<file path="config.mk">
export PLATFORM = ihp-sg13g2
export DESIGN_NAME = chip_spi_resp
export DESIGN_NICKNAME = d
export VERILOG_FILES = /design/src/rtl/chip_spi_resp.sv
export SDC_FILE = /design/constraint.sdc
export NUM_CORES = 1
export LEC_CHECK = 0
export ABC_AREA = 0
export BUFFER_PORTS_ARGS = -buffer_cell sg13g2_buf_2
export CAP_MARGIN = 20
export CORE_UTILIZATION = 57
export CTS_CLUSTER_SIZE = 6
export DETAILED_ROUTE_END_ITERATION = 10
export PLACE_DENSITY = 0.85
export SLEW_MARGIN = 20
export SYNTH_ARGS = -nofsm -noshare
export SYNTH_HDL_FRONTEND = slang
export SYNTH_SLANG_ARGS = --single-unit
</file>
<file path="constraint.sdc">
create_clock -name clk -period 2.1 [get_ports clk]
set_input_delay 0.63 -clock clk [delete_from_list [all_inputs] [get_ports clk]]
set_output_delay 0.63 -clock clk [all_outputs]
set_load 0.005 [all_outputs]
</file>
<file path="src/rtl/chip_spi_resp.sv">
// chip_spi_resp: serial command receiver, ADC conversion handshake and
// serial result transmitter towards the FPGA.
// Ports: clk, rst (async, active high); command side spi_so2chip_flag,
//   dout_2_chip; result side spi_fpga_wait, spi_si4chip_ena, din_4_chip;
//   converter adc_done, adc_data, adc_start; decoded pixel_select,
//   rotate_flag, adc_int_flag; status cmd_valid, frame_err, busy.
// Optional macro CONV_TIMEOUT_EN: abandon a conversion after TIMEOUT_CYC
//   cycles and send the sentinel word instead.
module chip_spi_resp #(
    parameter int WORD_WIDTH   = 18,
    parameter int ADDR_WIDTH   = 8,
    parameter int ROTAT_LOCA   = 17,
    parameter int ADC_INT_LOCA = 16,
    parameter int ADC_BITS     = 18,
    parameter int TIMEOUT_CYC  = 255
) (
    input  logic                  clk,
    input  logic                  rst,
    input  logic                  spi_so2chip_flag,
    input  logic                  dout_2_chip,
    input  logic                  spi_fpga_wait,
    input  logic                  adc_done,
    input  logic [ADC_BITS-1:0]   adc_data,
    output logic                  spi_si4chip_ena,
    output logic                  din_4_chip,
    output logic [ADDR_WIDTH-1:0] pixel_select,
    output logic                  rotate_flag,
    output logic                  adc_int_flag,
    output logic                  cmd_valid,
    output logic                  frame_err,
    output logic                  adc_start,
    output logic                  busy
);

    typedef enum logic [2:0] {
        IDLE, RX_LEAD, RX_SHIFT, CONVERT, WAIT_RDY, TX_SHIFT
    } state_t;

    localparam int MAX_A = (WORD_WIDTH > ADC_BITS) ? WORD_WIDTH : ADC_BITS;
    localparam int MAX_C = (MAX_A > TIMEOUT_CYC) ? MAX_A : TIMEOUT_CYC;
    localparam int CNT_W = $clog2(MAX_C + 1);
`ifdef CONV_TIMEOUT_EN
    localparam logic [ADC_BITS-1:0] SENTINEL = ADC_BITS'(18'h2AAAA);
`endif

    state_t                  state, state_d;
    logic                    armed, armed_d;
    logic [CNT_W-1:0]        cnt, cnt_d;
    logic [WORD_WIDTH-2:0]   shreg, shreg_d;
    logic [ADC_BITS-1:0]     result, result_d;
    logic                    conv_first, conv_first_d;
    logic                    ena_d, din_d;
    logic [ADDR_WIDTH-1:0]   pix_d;
    logic                    rot_d, int_d;
    logic                    cv_d, fe_d, start_d, busy_d;
    logic [WORD_WIDTH-1:0]   word;

    always_comb begin
        state_d      = state;
        armed_d      = armed;
        cnt_d        = cnt;
        shreg_d      = shreg;
        result_d     = result;
        conv_first_d = conv_first;
        ena_d        = spi_si4chip_ena;
        din_d        = din_4_chip;
        pix_d        = pixel_select;
        rot_d        = rotate_flag;
        int_d        = adc_int_flag;
        cv_d         = 1'b0;
        fe_d         = 1'b0;
        start_d      = 1'b0;
        word         = {shreg, dout_2_chip};
        unique case (state)
            IDLE: begin
                // A frame may only start once the flag was seen low here.
                if (!spi_so2chip_flag) begin
                    armed_d = 1'b1;
                end else if (armed) begin
                    armed_d = 1'b0;
                    state_d = RX_LEAD;
                end
            end
            RX_LEAD: begin
                if (!spi_so2chip_flag) begin
                    state_d = IDLE;
                end else begin
                    state_d = RX_SHIFT;
                    cnt_d   = '0;
                end
            end
            RX_SHIFT: begin
                if (!spi_so2chip_flag) begin
                    fe_d    = 1'b1;
                    state_d = IDLE;
                end else begin
                    shreg_d = word[WORD_WIDTH-2:0];
                    cnt_d   = cnt + 1'b1;
                    if (cnt == CNT_W'(WORD_WIDTH - 1)) begin
                        pix_d        = word[ADDR_WIDTH-1:0];
                        rot_d        = word[ROTAT_LOCA];
                        int_d        = word[ADC_INT_LOCA];
                        cv_d         = 1'b1;
                        cnt_d        = '0;
                        conv_first_d = 1'b1;
                        state_d      = CONVERT;
                    end
                end
            end
            CONVERT: begin
                // adc_done is ignored while the start pulse is issued.
                if (conv_first) begin
                    start_d      = 1'b1;
                    conv_first_d = 1'b0;
`ifdef CONV_TIMEOUT_EN
                    cnt_d        = cnt + 1'b1;
`endif
                end else if (adc_done) begin
                    result_d = adc_data;
                    state_d  = WAIT_RDY;
`ifdef CONV_TIMEOUT_EN
                end else if (cnt == CNT_W'(TIMEOUT_CYC - 1)) begin
                    result_d = SENTINEL;
                    state_d  = WAIT_RDY;
                end else begin
                    cnt_d = cnt + 1'b1;
`endif
                end
            end
            WAIT_RDY: begin
                if (spi_fpga_wait) begin
                    ena_d    = 1'b1;
                    din_d    = result[ADC_BITS-1];
                    result_d = {result[ADC_BITS-2:0], 1'b0};
                    cnt_d    = '0;
                    state_d  = TX_SHIFT;
                end
            end
            TX_SHIFT: begin
                // MSB already on the line; cnt counts bits after it.
                if (cnt == CNT_W'(ADC_BITS - 1)) begin
                    ena_d   = 1'b0;
                    din_d   = 1'b0;
                    state_d = IDLE;
                end else begin
                    din_d    = result[ADC_BITS-1];
                    result_d = {result[ADC_BITS-2:0], 1'b0};
                    cnt_d    = cnt + 1'b1;
                end
            end
            default: state_d = IDLE;
        endcase
        busy_d = (state_d != IDLE);
    end

    always_ff @(posedge clk or posedge rst) begin
        if (rst) begin
            state           <= IDLE;
            armed           <= 1'b0;
            cnt             <= '0;
            shreg           <= '0;
            result          <= '0;
            conv_first      <= 1'b0;
            spi_si4chip_ena <= 1'b0;
            din_4_chip      <= 1'b0;
            pixel_select    <= '0;
            rotate_flag     <= 1'b0;
            adc_int_flag    <= 1'b0;
            cmd_valid       <= 1'b0;
            frame_err       <= 1'b0;
            adc_start       <= 1'b0;
            busy            <= 1'b0;
        end else begin
            state           <= state_d;
            armed           <= armed_d;
            cnt             <= cnt_d;
            shreg           <= shreg_d;
            result          <= result_d;
            conv_first      <= conv_first_d;
            spi_si4chip_ena <= ena_d;
            din_4_chip      <= din_d;
            pixel_select    <= pix_d;
            rotate_flag     <= rot_d;
            adc_int_flag    <= int_d;
            cmd_valid       <= cv_d;
            frame_err       <= fe_d;
            adc_start       <= start_d;
            busy            <= busy_d;
        end
    end

endmodule

</file>
<file path="ihp-sg13g2_excerpts/config.mk">
# From ihp-sg13g2/config.mk (excerpt)
# A value set with ?= is a default, which the design's own settings replace.
export DONT_USE_CELLS += \
sg13g2_lgcp_1 \
sg13g2_sighold \
sg13g2_slgcp_1 \
sg13g2_dfrbp_2
export MIN_ROUTING_LAYER    ?= Metal2
export MAX_ROUTING_LAYER    ?= Metal5
</file>
<file path="ihp-sg13g2_excerpts/tech.lef">
# From ihp-sg13g2/lef/sg13g2_tech.lef (excerpt)
LAYER Metal2
  TYPE ROUTING ;
  DIRECTION VERTICAL ;
  PITCH 0.48 ;
  WIDTH 0.20 ;
END Metal2
LAYER Metal3
  TYPE ROUTING ;
  DIRECTION HORIZONTAL ;
  PITCH 0.42 ;
  WIDTH 0.20 ;
END Metal3
LAYER Metal4
  TYPE ROUTING ;
  DIRECTION VERTICAL ;
  PITCH 0.48 ;
  WIDTH 0.20 ;
END Metal4
LAYER Metal5
  TYPE ROUTING ;
  DIRECTION HORIZONTAL ;
  PITCH 0.42 ;
  WIDTH 0.20 ;
END Metal5
# From ihp-sg13g2/lef/sg13g2_stdcell.lef (excerpt)
SITE CoreSite
  CLASS CORE ;
  SIZE 0.48 BY 3.78 ;
END CoreSite
</file>
<file path="ihp-sg13g2_excerpts/setRC.tcl">
# From ihp-sg13g2/setRC.tcl (excerpt)
# Resistance in kohm and capacitance in pF, per um of wire. Final timing uses extracted values instead.
set_layer_rc -layer Metal2 -resistance 2.53519E-03 -capacitance 1.69121E-04
set_layer_rc -layer Metal3 -resistance 1.54329E-03 -capacitance 1.82832E-04
set_layer_rc -layer Metal4 -resistance 6.31424E-04 -capacitance 1.66454E-04
set_layer_rc -layer Metal5 -resistance 6.84051E-04 -capacitance 8.57431E-05
set_wire_rc -signal -resistance 2.07259E-03 -capacitance 1.73072E-04
set_wire_rc -clock -resistance 2.48603E-03 -capacitance 1.44812E-04
</file>
<file path="ihp-sg13g2_excerpts/cells.lib">
/* Excerpt of the cell library that the flow read, with its values unchanged. It holds, for a
   selection of cell families, the type with the most total area after synthesis of the first run.
   Some cells of the worst setup path after synthesis of the first run are included. Delay tables
   are given for some arcs of that path. The other tables are samples, cut to their first index
   points. Everything else is left out. */
/* ihp-sg13g2/lib/sg13g2_stdcell_typ_1p20V_25C.lib */
library (sg13g2_stdcell_typ_1p20V_25C) {
  delay_model : table_lookup;
  capacitive_load_unit (1,pf);
  leakage_power_unit : "1pW";
  time_unit : "1ns";
  voltage_unit : "1V";
  input_threshold_pct_fall : 50;
  input_threshold_pct_rise : 50;
  nom_temperature : 25;
  nom_voltage : 1.2;
  output_threshold_pct_fall : 50;
  output_threshold_pct_rise : 50;
  slew_lower_threshold_pct_fall : 20;
  slew_lower_threshold_pct_rise : 20;
  slew_upper_threshold_pct_fall : 80;
  slew_upper_threshold_pct_rise : 80;
  operating_conditions (sg13g2_stdcell_typ_1p20V_25C) {
    process : 1;
    temperature : 25;
    voltage : 1.2;
  }
  power_lut_template (POWER_7x7ds1) {
    variable_1 : input_transition_time;
    variable_2 : total_output_net_capacitance;
  }
  lu_table_template (TIMING_DELAY_7x7ds1) {
    variable_1 : input_net_transition;
    variable_2 : total_output_net_capacitance;
  }
  power_lut_template (passive_POWER_7x1ds1) {
    variable_1 : input_transition_time;
  }
  cell (sg13g2_a21oi_1) {
    area : 9.072;
    cell_leakage_power : 114.477;
    pin (Y) {
      direction : "output";
      function : "!((A1*A2)+B1)";
      max_capacitance : 0.3;
    }
    pin (A1) {
      direction : "input";
      capacitance : 0.00301392;
    }
    pin (A2) {
      direction : "input";
      capacitance : 0.00304949;
    }
    pin (B1) {
      direction : "input";
      capacitance : 0.00287829;
    }
  }
  cell (sg13g2_buf_8) {
    area : 23.5872;
    pin (X) {
      direction : "output";
      function : "A";
      max_capacitance : 2.4;
      timing () {
        related_pin : "A";
        timing_sense : positive_unate;
        timing_type : combinational;
        cell_fall (TIMING_DELAY_7x7ds1) {
          index_1 ("0.0186, 0.0966, 0.174, 0.3294, 0.6408, 1.263, 2.5074");
          index_2 ("0.001, 0.1872, 0.312, 0.5184, 0.864, 1.44, 2.4");
          values ( \
            "0.0630408, 0.128584, 0.164302, 0.222447, 0.319423, 0.480942, 0.749679", \
            "0.100198, 0.166951, 0.202729, 0.260967, 0.357986, 0.519298, 0.787991", \
            "0.124937, 0.193854, 0.229647, 0.287936, 0.384826, 0.546217, 0.814808", \
            "0.160674, 0.234479, 0.270332, 0.328381, 0.425315, 0.58644, 0.855168", \
            "0.209615, 0.292884, 0.329405, 0.386781, 0.483137, 0.643491, 0.912004", \
            "0.270826, 0.368124, 0.405768, 0.465241, 0.5607, 0.720198, 0.98756", \
            "0.347584, 0.465706, 0.509064, 0.569767, 0.666411, 0.82741, 1.09411" \
          );
        }
      }
    }
    pin (A) {
      direction : "input";
      capacitance : 0.00856578;
    }
  }
  cell (sg13g2_dfrbpq_1) {
    area : 48.9888;
    cell_leakage_power : 510.516;
    pin (Q) {
      direction : "output";
      function : "IQ";
      max_capacitance : 0.3;
    }
    pin (CLK) {
      direction : "input";
      capacitance : 0.00276968;
      internal_power () {
        rise_power (passive_POWER_7x1ds1) {
          index_1 ("0.0186, 0.0966");
          values ( \
            "0.0110468, 0.0106605" \
          );
        }
      }
    }
    pin (D) {
      direction : "input";
      capacitance : 0.00141962;
    }
    pin (RESET_B) {
      direction : "input";
      capacitance : 0.00508666;
    }
    ff (IQ,IQN) {
      clear : "RESET_B'";
      clocked_on : "CLK";
      next_state : "D";
    }
  }
  cell (sg13g2_mux2_1) {
    area : 18.144;
    cell_leakage_power : 246.339;
    pin (X) {
      direction : "output";
      function : "(!S*A0)+(S*A1)";
      max_capacitance : 0.3;
      internal_power () {
        related_pin : "S";
        rise_power (POWER_7x7ds1) {
          index_1 ("0.0186, 0.0966, 0.174");
          index_2 ("0.001, 0.0234");
          values ( \
            "0.00907677, 0.00945737", \
            "0.00898543, 0.00934673", \
            "0.00895423, 0.00924473" \
          );
        }
      }
    }
    pin (A0) {
      direction : "input";
      capacitance : 0.00278055;
    }
    pin (A1) {
      direction : "input";
      capacitance : 0.00288461;
    }
    pin (S) {
      direction : "input";
      capacitance : 0.00505031;
    }
  }
  cell (sg13g2_nand2b_1) {
    area : 9.072;
    pin (Y) {
      direction : "output";
      function : "!(!A_N*B)";
      max_capacitance : 0.3;
      timing () {
        related_pin : "B";
        timing_sense : negative_unate;
        timing_type : combinational;
        cell_fall (TIMING_DELAY_7x7ds1) {
          index_1 ("0.0186, 0.0966, 0.174, 0.3294, 0.6408, 1.263, 2.5074");
          index_2 ("0.001, 0.0234, 0.039, 0.0648, 0.108, 0.18, 0.3");
          values ( \
            "0.0378554, 0.132506, 0.196462, 0.302053, 0.478916, 0.773413, 1.26427", \
            "0.0611691, 0.167966, 0.232847, 0.338875, 0.515902, 0.81089, 1.30158", \
            "0.0754259, 0.198831, 0.266945, 0.37446, 0.551809, 0.846785, 1.33795", \
            "0.0940075, 0.24977, 0.326231, 0.441276, 0.622631, 0.918241, 1.40941", \
            "0.118875, 0.329258, 0.423382, 0.556032, 0.754215, 1.0608, 1.55492", \
            "0.15409, 0.447406, 0.570418, 0.737968, 0.97323, 1.31611, 1.83709", \
            "0.205912, 0.609021, 0.783527, 1.00924, 1.31097, 1.72908, 2.32408" \
          );
        }
      }
    }
    pin (A_N) {
      direction : "input";
      capacitance : 0.00224218;
    }
    pin (B) {
      direction : "input";
      capacitance : 0.00302537;
    }
  }
  cell (sg13g2_nand3b_1) {
    area : 12.7008;
    cell_leakage_power : 134.524;
    pin (Y) {
      direction : "output";
      function : "!(!A_N*B*C)";
      max_capacitance : 0.3;
    }
    pin (A_N) {
      direction : "input";
      capacitance : 0.00222256;
    }
    pin (B) {
      direction : "input";
      capacitance : 0.00297309;
    }
    pin (C) {
      direction : "input";
      capacitance : 0.00298984;
    }
  }
  cell (sg13g2_o21ai_1) {
    area : 9.072;
    cell_leakage_power : 126.64;
    pin (Y) {
      direction : "output";
      function : "!((A1+A2)*B1)";
      max_capacitance : 0.3;
    }
    pin (A1) {
      direction : "input";
      capacitance : 0.00337155;
    }
    pin (A2) {
      direction : "input";
      capacitance : 0.0033406;
    }
    pin (B1) {
      direction : "input";
      capacitance : 0.00320963;
    }
  }
}
</file>
# Word level (Yosys, flattened, before mapping)
# Cells that the tools add are included.
[word_totals] memories=0 register_bits=64 out_inout_bits=16 romBits=0 latch_bits=0 in_bits=24 mem_bits_rw=0
[op_classes] n_lt_le_gt_ge=0 n_reduce_logical=13 addsub=1 n_mux=37 eq_ne=14 n_mul=0 shift=0 div_mod_pow=0 bitwise=0
[op_table] cell="$mux 18" count=4
[op_table] cell="$pmux 18 s3" count=1
[op_table] cell="$mux 8" count=5
[op_table] cell="$pmux 8 s4" count=1
[op_table] cell="$mux 3" count=8
[op_table] cell="$pmux 3 s6" count=1
[op_table] cell="$ne 2x2->1 const B" count=8
[op_table] cell="$mux 1" count=13
[op_table] cell="$reduce_and 5->1" count=2
[op_table] cell="$reduce_and 3->1" count=3
[op_table] cell="$add 8x1->8 const B" count=1
[op_table] cell="$eq 8x5->1 const B" count=1
[op_table] cell="$eq 3x2->1 const B" count=2
[op_table] cell="$eq 3x3->1 const B" count=2
[op_table] cell="$pmux 1 s2" count=3
[op_table] cell="$reduce_bool 3->1" count=2
[op_table] cell="$reduce_and 2->1" count=2
[op_table] cell="$reduce_bool 2->1" count=2
[op_table] cell="$reduce_bool 4->1" count=1
[op_table] cell="$eq 3x1->1 const B" count=1
[op_table] cell="$logic_not 3->1" count=1
[op_table] cell="$mux 2" count=1

# Depth between registers and ports, before layout
# Gate-level depths: netlist of the first run.
[logic_depth] word_depth=5 ltp_mapped=8

# Least setup slack after synthesis of the first run
# OpenSTA, ideal clock, no wires.
[synth_timing] path_kind="in2reg" from="input adc_done" to="register result[10]" path_stages=6 arrival_time_ns=1.264 required_time_ns=1.982 slack_ns=0.719 path_buffers=2 setup_time_ns=0.118 path_cell_list="nand2b_1 -> o21ai_1 -> nand3_1 -> buf_8 -> buf_8 -> mux2_1"
[synth_via] elab_chain_cells=2
[synth_rtl] item="start: declaration" line_no="22" source="input logic adc_done,"
[synth_rtl] item="$ne 2x2->1 (no line)"
[synth_rtl] item="$reduce_and 5->1 (no line)"
[synth_rtl] item="end signal: assignment" line_no="178" source="result <= result_d;"
[synth_rtl] item="end: declaration" line_no="50" source="logic [ADC_BITS-1:0] result, result_d;"
# No other way between the ends.
# A chain may end at the register's enable or synchronous reset.

# Worst setup path after layout of the first run
[layout_timing] from="register state[1]" to="register pixel_select[5]"
[layout_via] elab_chain_cells=2
[layout_rtl] item="start: declaration" line_no="46" source="state_t state, state_d;"
[layout_rtl] item="start signal: assignment" line_no="174" source="state <= state_d;"
[layout_rtl] item="$eq 3x2->1" line_no="74" source="unique case (state)"
[layout_rtl] item="$reduce_and 3->1 (no line)"
[layout_rtl] item="end signal: assignment" line_no="182" source="pixel_select <= pix_d;"
[layout_rtl] item="end: declaration" line_no="26" source="output logic [ADDR_WIDTH-1:0] pixel_select,"
# No other way between the ends.

# The excerpt's cells in the synthesized netlist of the first run
[synth_cells_by_type] cell_type="dfrbpq_1" count=64 area_um2=3135.3
[synth_cells_by_type] cell_type="mux2_1" count=63 area_um2=1143.1
[synth_cells_by_type] cell_type="o21ai_1" count=18 area_um2=163.3
[synth_cells_by_type] cell_type="nand3b_1" count=7 area_um2=88.9
[synth_cells_by_type] cell_type="nand2b_1" count=9 area_um2=81.6
[synth_cells_by_type] cell_type="a21oi_1" count=8 area_um2=72.6
[synth_cells_by_type] cell_type="buf_8" count=2 area_um2=47.2
[synth_cells_by_type] cell_type="types not in the excerpt (20)" count=60 area_um2=556.9
[synth_cells_by_type] cell_type="all cells" count=231 area_um2=5288.9

# Slew, load and delay along the worst setup path after synthesis of the first run
# OpenSTA, ideal clock, no wires.
[synth_launch] path_kind="in2reg" port_arrival_ns=0.6300
[synth_path_arcs] cell_type="nand2b_1" arc="B -> Y" edge_in_out="rise -> fall" input_slew_ns=0.0000 fanout=3 output_load_pF=0.0090 arc_delay_ns=0.0651 out_arrival_ns=0.6951
[synth_path_arcs] cell_type="o21ai_1" arc="A2 -> Y" edge_in_out="fall -> rise" input_slew_ns=0.0662 fanout=2 output_load_pF=0.0057 arc_delay_ns=0.1100 out_arrival_ns=0.8052
[synth_path_arcs] cell_type="nand3_1" arc="B -> Y" edge_in_out="rise -> fall" input_slew_ns=0.0978 fanout=1 output_load_pF=0.0084 arc_delay_ns=0.1273 out_arrival_ns=0.9325
[synth_path_arcs] cell_type="buf_8" arc="A -> X" edge_in_out="fall -> fall" input_slew_ns=0.0994 fanout=10 output_load_pF=0.0535 arc_delay_ns=0.1199 out_arrival_ns=1.0524
[synth_path_arcs] cell_type="buf_8" arc="A -> X" edge_in_out="fall -> fall" input_slew_ns=0.0377 fanout=10 output_load_pF=0.0462 arc_delay_ns=0.0881 out_arrival_ns=1.1405
[synth_path_arcs] cell_type="mux2_1" arc="S -> X" edge_in_out="fall -> rise" input_slew_ns=0.0332 fanout=1 output_load_pF=0.0014 arc_delay_ns=0.1231 out_arrival_ns=1.2636
[synth_capture] arrival_time_ns=1.2636 required_time_ns=1.9822 slack_ns=0.7186

==> results of run 1 <==
through the flow:
step | util [%] | worst slack (ps) | cells | area, µm²
global placement | 62.6 | 447 | 283 | 5680
finish | 66.9 | 512 | 300 | 6070
detailed placement | 62.6 | 379 | 283 | 5680
global route | 66.9 | 363 | 300 | 6070
floorplan | - | 141 | 231 | 5290
CTS | 66.9 | 515 | 300 | 6070
cell type report:
| class | instances | area (µm²) |
|---|---|---|
| inverters | 6 | 32.7 |
| repair buffers | 64 | 537 |
| flip-flops and latches | 64 | 3140 |
| clock buffers | 17 | 392 |
| multi-input cells | 149 | 1970 |
| fillers | 437 | 3000 |
metal layers:
layer,vias up,GRT usage [%],wire length (µm)
Metal1,1014,-,-
Metal2,821,17.0,4190
Metal3,16,9.61,3190
Metal4,0,0,88
Metal5,-,0,0
worst max path at each step:
stage	end	slack, ps	cells after the start	from
2_1_floorplan	adc_int_flag$_DFFE_PP0P_	140	1	rst
3_3_place_gp	pixel_select[2]$_DFFE_PP0P_	450	5	spi_so2chip_flag
3_5_place_dp	pixel_select[6]$_DFFE_PP0P_	380	5	spi_so2chip_flag
4_1_cts	pixel_select[6]$_DFFE_PP0P_	510	6	state[1]$_DFF_PP0_
5_1_grt	pixel_select[6]$_DFFE_PP0P_	360	6	state[1]$_DFF_PP0_
6_report	pixel_select[5]$_DFFE_PP0P_	510	6	state[1]$_DFF_PP0_
sequential cells by signal, summed over array words and instances (netlist names):
register / cells
adc_int_flag: 1
adc_start: 1
armed: 1
busy: 1
cmd_valid: 1
cnt: 8
conv_first: 1
din_4_chip: 1
frame_err: 1
pixel_select: 8
result: 18
rotate_flag: 1
shreg: 17
spi_si4chip_ena: 1
state: 3
logic make-up (layout without fill, tap and decap cells):
| logic type | Yosys count | after routing | synth area share (%) |
|---|---|---|---|
| flops | 64 | 64 | 59.3 |
| mux | 63 | 63 | 21.6 |
| simple gates | 56 | 56 | 10.3 |
| compound gates | 29 | 29 | 5.14 |
| buf+inv | 18 | 87 | 3.43 |
| xor+xnor | 1 | 1 | 0.274 |
layout by cell type (no fill, tap or decap):
master    count
a21oi_1       8
a221oi_1      1
a22oi_1       2
and2_1        4
and3_1        1
buf_1        24
buf_2        40
buf_4         1
buf_8        16
dfrbpq_1     64
inv_1         6
mux2_1       63
nand2_1       7
nand2b_1      9
nand3_1       3
nand3b_1      7
nand4_1       1
nor2_1        9
nor2b_1       3
nor3_1        5
o21ai_1      18
or2_1         1
or3_1         1
or3_2         2
or4_1         2
or4_2         1
xnor2_1       1
worst reg2reg max path, stage by stage (launching register included):
cell,delay (ps)
dfrbpq_1,180
buf_1,150
nor2b_1,220
nand3b_1,200
nor2_1,260
buf_1,250
mux2_1,210
where the power goes:
| group | internal (mW) | switching [mW] |
|---|---|---|
| Clock | 0.572 | 0.313 |
| Combinational | 0.426 | 0.298 |
| Sequential | 2.09 | 0.124 |
==> flow_summary.toml, run 1 <==
[power]
leakagePower_nw = 227
ir_worst_vdd_v = 0.00334
power_mw = 3.82
powerDensity_mw_per_mm2 = 630

[detailed_routing]
wl_mm = 7.47
drc_errors = 0
dr.first_iter.drc_count = 110
via_per_inst = 6.17
first_pass_iters = 4
drt.antenna.violating_nets = 0
dr_total_vias = 1851
wire_per_inst_um = 24.9

[worst_setup_path]
required_ps = 2310
start_kind = "register"
cp-end-kind = "register"
cp.buffers_inverters = 2
critical_path_arrival_ps = 1800
timing.rr.end = "pixel_select[5]$_DFFE_PP0P_"
cp_top_family = "simple AND/OR/NAND/NOR gates"
cp_common_cell = "buf_1"
crit_fanout = 8
crit_type = "register to register"
r2r_start = "state[1]$_DFF_PP0_"
slowest_stage = "nor2_1"
path_cells = "buf_1 -> nor2b_1 -> nand3b_1 -> nor2_1 -> buf_1 -> mux2_1"
reg2reg_depth = 6
rrSetupSlack_ps = 510
critPathMaxStageDelay_ps = 260

[sta]
finalHoldWorstSlack_ps = 287
setup_tns_ps = 0
hold_viol_final = 0
drv_fanout = 1
setup_viol = 0
finalClockSkew_ps = 2.45
period_needed_ps = 1590
tightestPinTransition_ps = 444
rsz0062_at_grt = "false"
slew_headroom_pct = 82.3
drv_slew = 0
period_share_pct = 75.6
max_freq_mhz = 630

[global_routing]
grt_pass1_vias = 1950
grt_pass1_wl_mm = 12.1
grt_max_degree = 17
grt_use_total_pct = 6.42
antenna_found_initial = 0
grt-ovfl-total = 0

[yosys]
syn_inst = 231
synth.avg_cell_area_um2 = 22.9
ys_seq_area_share_pct = 59.3
synth_area_mm2 = 0.00529
synthTopCellsByArea = "dfrbpq_1 59%, mux2_1 22%, o21ai_1 3.1%"
synth_top_area_cell = "dfrbpq_1"
synth_most_common_cell = "dfrbpq_1"
ys_ff_latch = 64
netlist.area_leader.share_pct = 59.3
synthDistinctLibCells = 27
yosysWarningCount = 1
synthFlopType = "dfrbpq_1"
synth_commonest_cells = "64 x dfrbpq_1, 63 x mux2_1, 18 x o21ai_1, 9 x nand2b_1, 9 x nor2_1"
syn-num-nets = 255

[clocking]
root_buffer = "buf_4"
clk_pin_slew_ps = 30
ctsResizeCount = 0
htree_levels = 4
clk_latency_ps = 330
cts.sink_count = 64
numCtsBuffers = 17
holdBufCountCts = 0
cts_buffer_depth = 2
postCtsSetupBuffers = 0
cts_tree = "built"

[placement]
place.gp.congestion = 0.470
hpwl_mm = 5.62
port_buffers = 39

[floorplan]
nWellTaps = 0
num_rows = 25
initial_core_util_pct = 58.3
ios = 40
core_mm2 = 0.00907
die_h_um = 131
die-area_mm2 = 0.0172
die_w_um = 131

[cells_and_area]
n_antenna_cell = 0
drive_gt1_share_pct = 20.0
nNetsFinal = 326
synthToLayoutAreaGrowth_pct = 14.8

[hold_path]
hp-class = "register to register"
min_from = "spi_si4chip_ena$_DFFE_PP0P_"
hold_path_end = "spi_si4chip_ena$_DFFE_PP0P_"
whs_path_depth = 2

[status]
violations = "fanout limit"
status = "finished with violations"

[run]
drv_cap = 0
Power figures use the tool's default switching activity.
==> run 2, diff against run 1 <==
ABC_AREA = 1   (was 0)
CORE_UTILIZATION = 52   (was 57)
PLACE_DENSITY = 0.82   (was 0.85)
clock period = 1.3 ns   (was 2.1 ns; I/O delays follow)
==> run 2 against run 1 <==
Effect of this change:
- the run still ends with fanout limit unresolved
- combinational power up 100%
- synthesized cell count up 46%
- clock-buffer cell count unchanged
- global-route usage up 0.61 points
- via count up 30%
==> flow_summary.toml, run 2 <==
[worst_setup_path]
cp_common_cell = "nand2_1"
cp_top_family = "simple AND/OR/NAND/NOR gates"
start_kind = "register"
slowest_stage = "dfrbpq_1"
critical_path_arrival_ps = 1390
r2r_start = "state[1]$_DFF_PP0_"
reg2reg_depth = 8
path_cells = "nand2_1 -> nor2_1 -> inv_1 -> nand2_2 -> nand4_1 -> buf_2 -> nand2_1 -> nand2_1"
crit_fanout = 8
required_ps = 1510
timing.rr.end = "result[13]$_DFFE_PP0P_"
worst-path-stages = 8
crit_type = "register to register"
critPathMaxStageDelay_ps = 240
cp-end-kind = "register"
cp.buffers_inverters = 2
rrSetupSlack_ps = 110

[clocking]
htree_levels = 4
clk_latency_ps = 330
cts.sink_count = 64
cts_tree = "built"
cts_buffer_depth = 2
numCtsBuffers = 17
holdBufCountCts = 0
clk_pin_slew_ps = 30
root_buffer = "buf_4"

[detailed_routing]
dr_total_vias = 2400
first_pass_iters = 4
dr.first_iter.drc_count = 132
via_per_inst = 5.77
wire_per_inst_um = 21.9
drt.antenna.violating_nets = 0
drc_errors = 0
wl_mm = 9.13

[placement]
hpwl_mm = 7.11
place.gp.congestion = 0.495
port_buffers = 39
place_area_mm2 = 0.00598

[sta]
slew_headroom_pct = 90.5
max_freq_mhz = 843
period_needed_ps = 1190
drv_fanout = 1
hold_viol_final = 0
setup_tns_ps = 0
setup_viol = 0
finalHoldWorstSlack_ps = 231
tightestPinTransition_ps = 238
rsz0062_at_grt = "false"
finalClockSkew_ps = 4.63
drv_slew = 0
period_share_pct = 91.3

[power]
ir_worst_vdd_v = 0.00745
power_frac_clock_pct = 21.5
powerDensity_mw_per_mm2 = 1050
swShare_pct = 23.5
p_int_mw = 5.12
power_mw = 6.70
leakagePower_nw = 262
seqPwrFrac_pct = 56.7
netSwitchingPower_mw = 1.57
pwr-share-comb_pct = 21.8

[yosys]
syn_inst = 337
synth_area_mm2 = 0.00551
ys_seq_area_share_pct = 56.9
synth_commonest_cells = "82 x nand2_1, 64 x dfrbpq_1, 39 x inv_1, 34 x nor2_1, 25 x o21ai_1"
synth.avg_cell_area_um2 = 16.4
synthDistinctLibCells = 26
synthTopCellsByArea = "dfrbpq_1 57%, nand2_1 11%, mux2_1 5.9%"
yosysWarningCount = 1
synth_most_common_cell = "nand2_1"
ys_ff_latch = 64
synthFlopType = "dfrbpq_1"
netlist.area_leader.share_pct = 56.9
synth_top_area_cell = "dfrbpq_1"
syn-num-nets = 361

[cells_and_area]
reg.largest.list = "result x18, shreg x17"
layout_commonest_cell = "nand2_1"
n_antenna_cell = 0
postLayoutCellArea_mm2 = 0.00640
fillCellCount = 525
seq_area_mm2 = 0.00314
regMostFlops = "result"
mostFrequentLayoutCells = "82 x nand2_1, 64 x dfrbpq_1, 43 x buf_2, 38 x inv_1, 33 x nor2_1"
drive_gt1_share_pct = 19.2
largest_reg_flops = 18
synthToLayoutAreaGrowth_pct = 16.1
multi_input_area_mm2 = 0.00198
nNetsFinal = 442

[floorplan]
core_mm2 = 0.0100
ios = 40
nWellTaps = 0
die_w_um = 138
initial_core_util_pct = 54.8
num_rows = 26
die_h_um = 138
die-area_mm2 = 0.0190

[global_routing]
antenna_found_initial = 0
grt-ovfl-total = 0
grt_pass1_vias = 2526
grt_use_total_pct = 7.03
grt_max_degree = 17
grt_pass1_wl_mm = 15.2

[hold_path]
min_from = "spi_so2chip_flag"
hp-class = "primary input to register"
hold_path_end = "frame_err$_DFF_PP0_"
whs_path_depth = 2

[status]
violations = "fanout limit"
status = "finished with violations"

[run]
drv_cap = 0
==> run 2: changes by cell type after synthesis, sizes merged, moves of 18 or more <==
cell and change:
mux2 -45, nand3 +18, nor2 +29, inv +35, nand2 +81
==> run 2: logic make-up (layout without fill, tap and decap cells) <==
| group | Yosys count | after routing | synth area share (%) |
|---|---|---|---|
| buf+inv | 54 | 133 | 7.18 |
| compound gates | 40 | 40 | 6.72 |
| mux | 18 | 18 | 5.93 |
| flops | 64 | 64 | 56.9 |
| simple gates | 161 | 161 | 23.3 |
==> run 2: per-stage QoR <==
stage	instances	utilization, %	worst slack [ps]
after floorplan	337	-	148
after global placement	397	59.5	58.3
after detailed placement	397	59.5	-55.0
after CTS	414	63.4	39.2
after global routing	416	63.7	2.97
final	416	63.7	114
==> run 2: layout make-up <==
cell class	count	share of cell area, %
sequential	64	49.0
multi-input combinational	219	31.0
timing repair buffer	75	10.2
clock buffer	17	6.13
inverter	41	3.63
==> run 2: how the worst max path moves through the flow <==
stage                                          end  slack (ps)               start
after floorplan           adc_int_flag$_DFFE_PP0P_         150                 rst
after global placement       result[9]$_DFFE_PP0P_          60            adc_done
after detailed placement    result[13]$_DFFE_PP0P_         -60            adc_done
after CTS                   result[14]$_DFFE_PP0P_          40  state[1]$_DFF_PP0_
after global routing        result[14]$_DFFE_PP0P_           3  state[0]$_DFF_PP0_
final                       result[13]$_DFFE_PP0P_         110  state[1]$_DFF_PP0_
==> run 2: timing repair <==
item                       in CTS  in global routing
setup buffers                   0                  2
gates resized for setup         0                  2
setup endpoints to repair       0                 19
==> run 2: layer usage <==
| layer | global-route usage, % | vias up | wire length [µm] |
|---|---|---|---|
| Metal4 | 0.121 | 0 | 218 |
| Metal3 | 10.7 | 40 | 3770 |
| Metal2 | 18.2 | 1073 | 5140 |
| Metal1 | - | 1287 | - |
| Metal5 | 0 | - | 0 |
==> run 2: power groups by stage <==
stage	clock network (mW)	registers, mW	logic, mW
2_1_floorplan	0	3.75	1.09
3_3_place_gp	0	3.80	1.35
3_5_place_dp	0	3.82	1.43
4_1_cts	1.47	3.80	1.43
5_1_grt	1.56	3.84	1.65
6_report	1.44	3.80	1.46
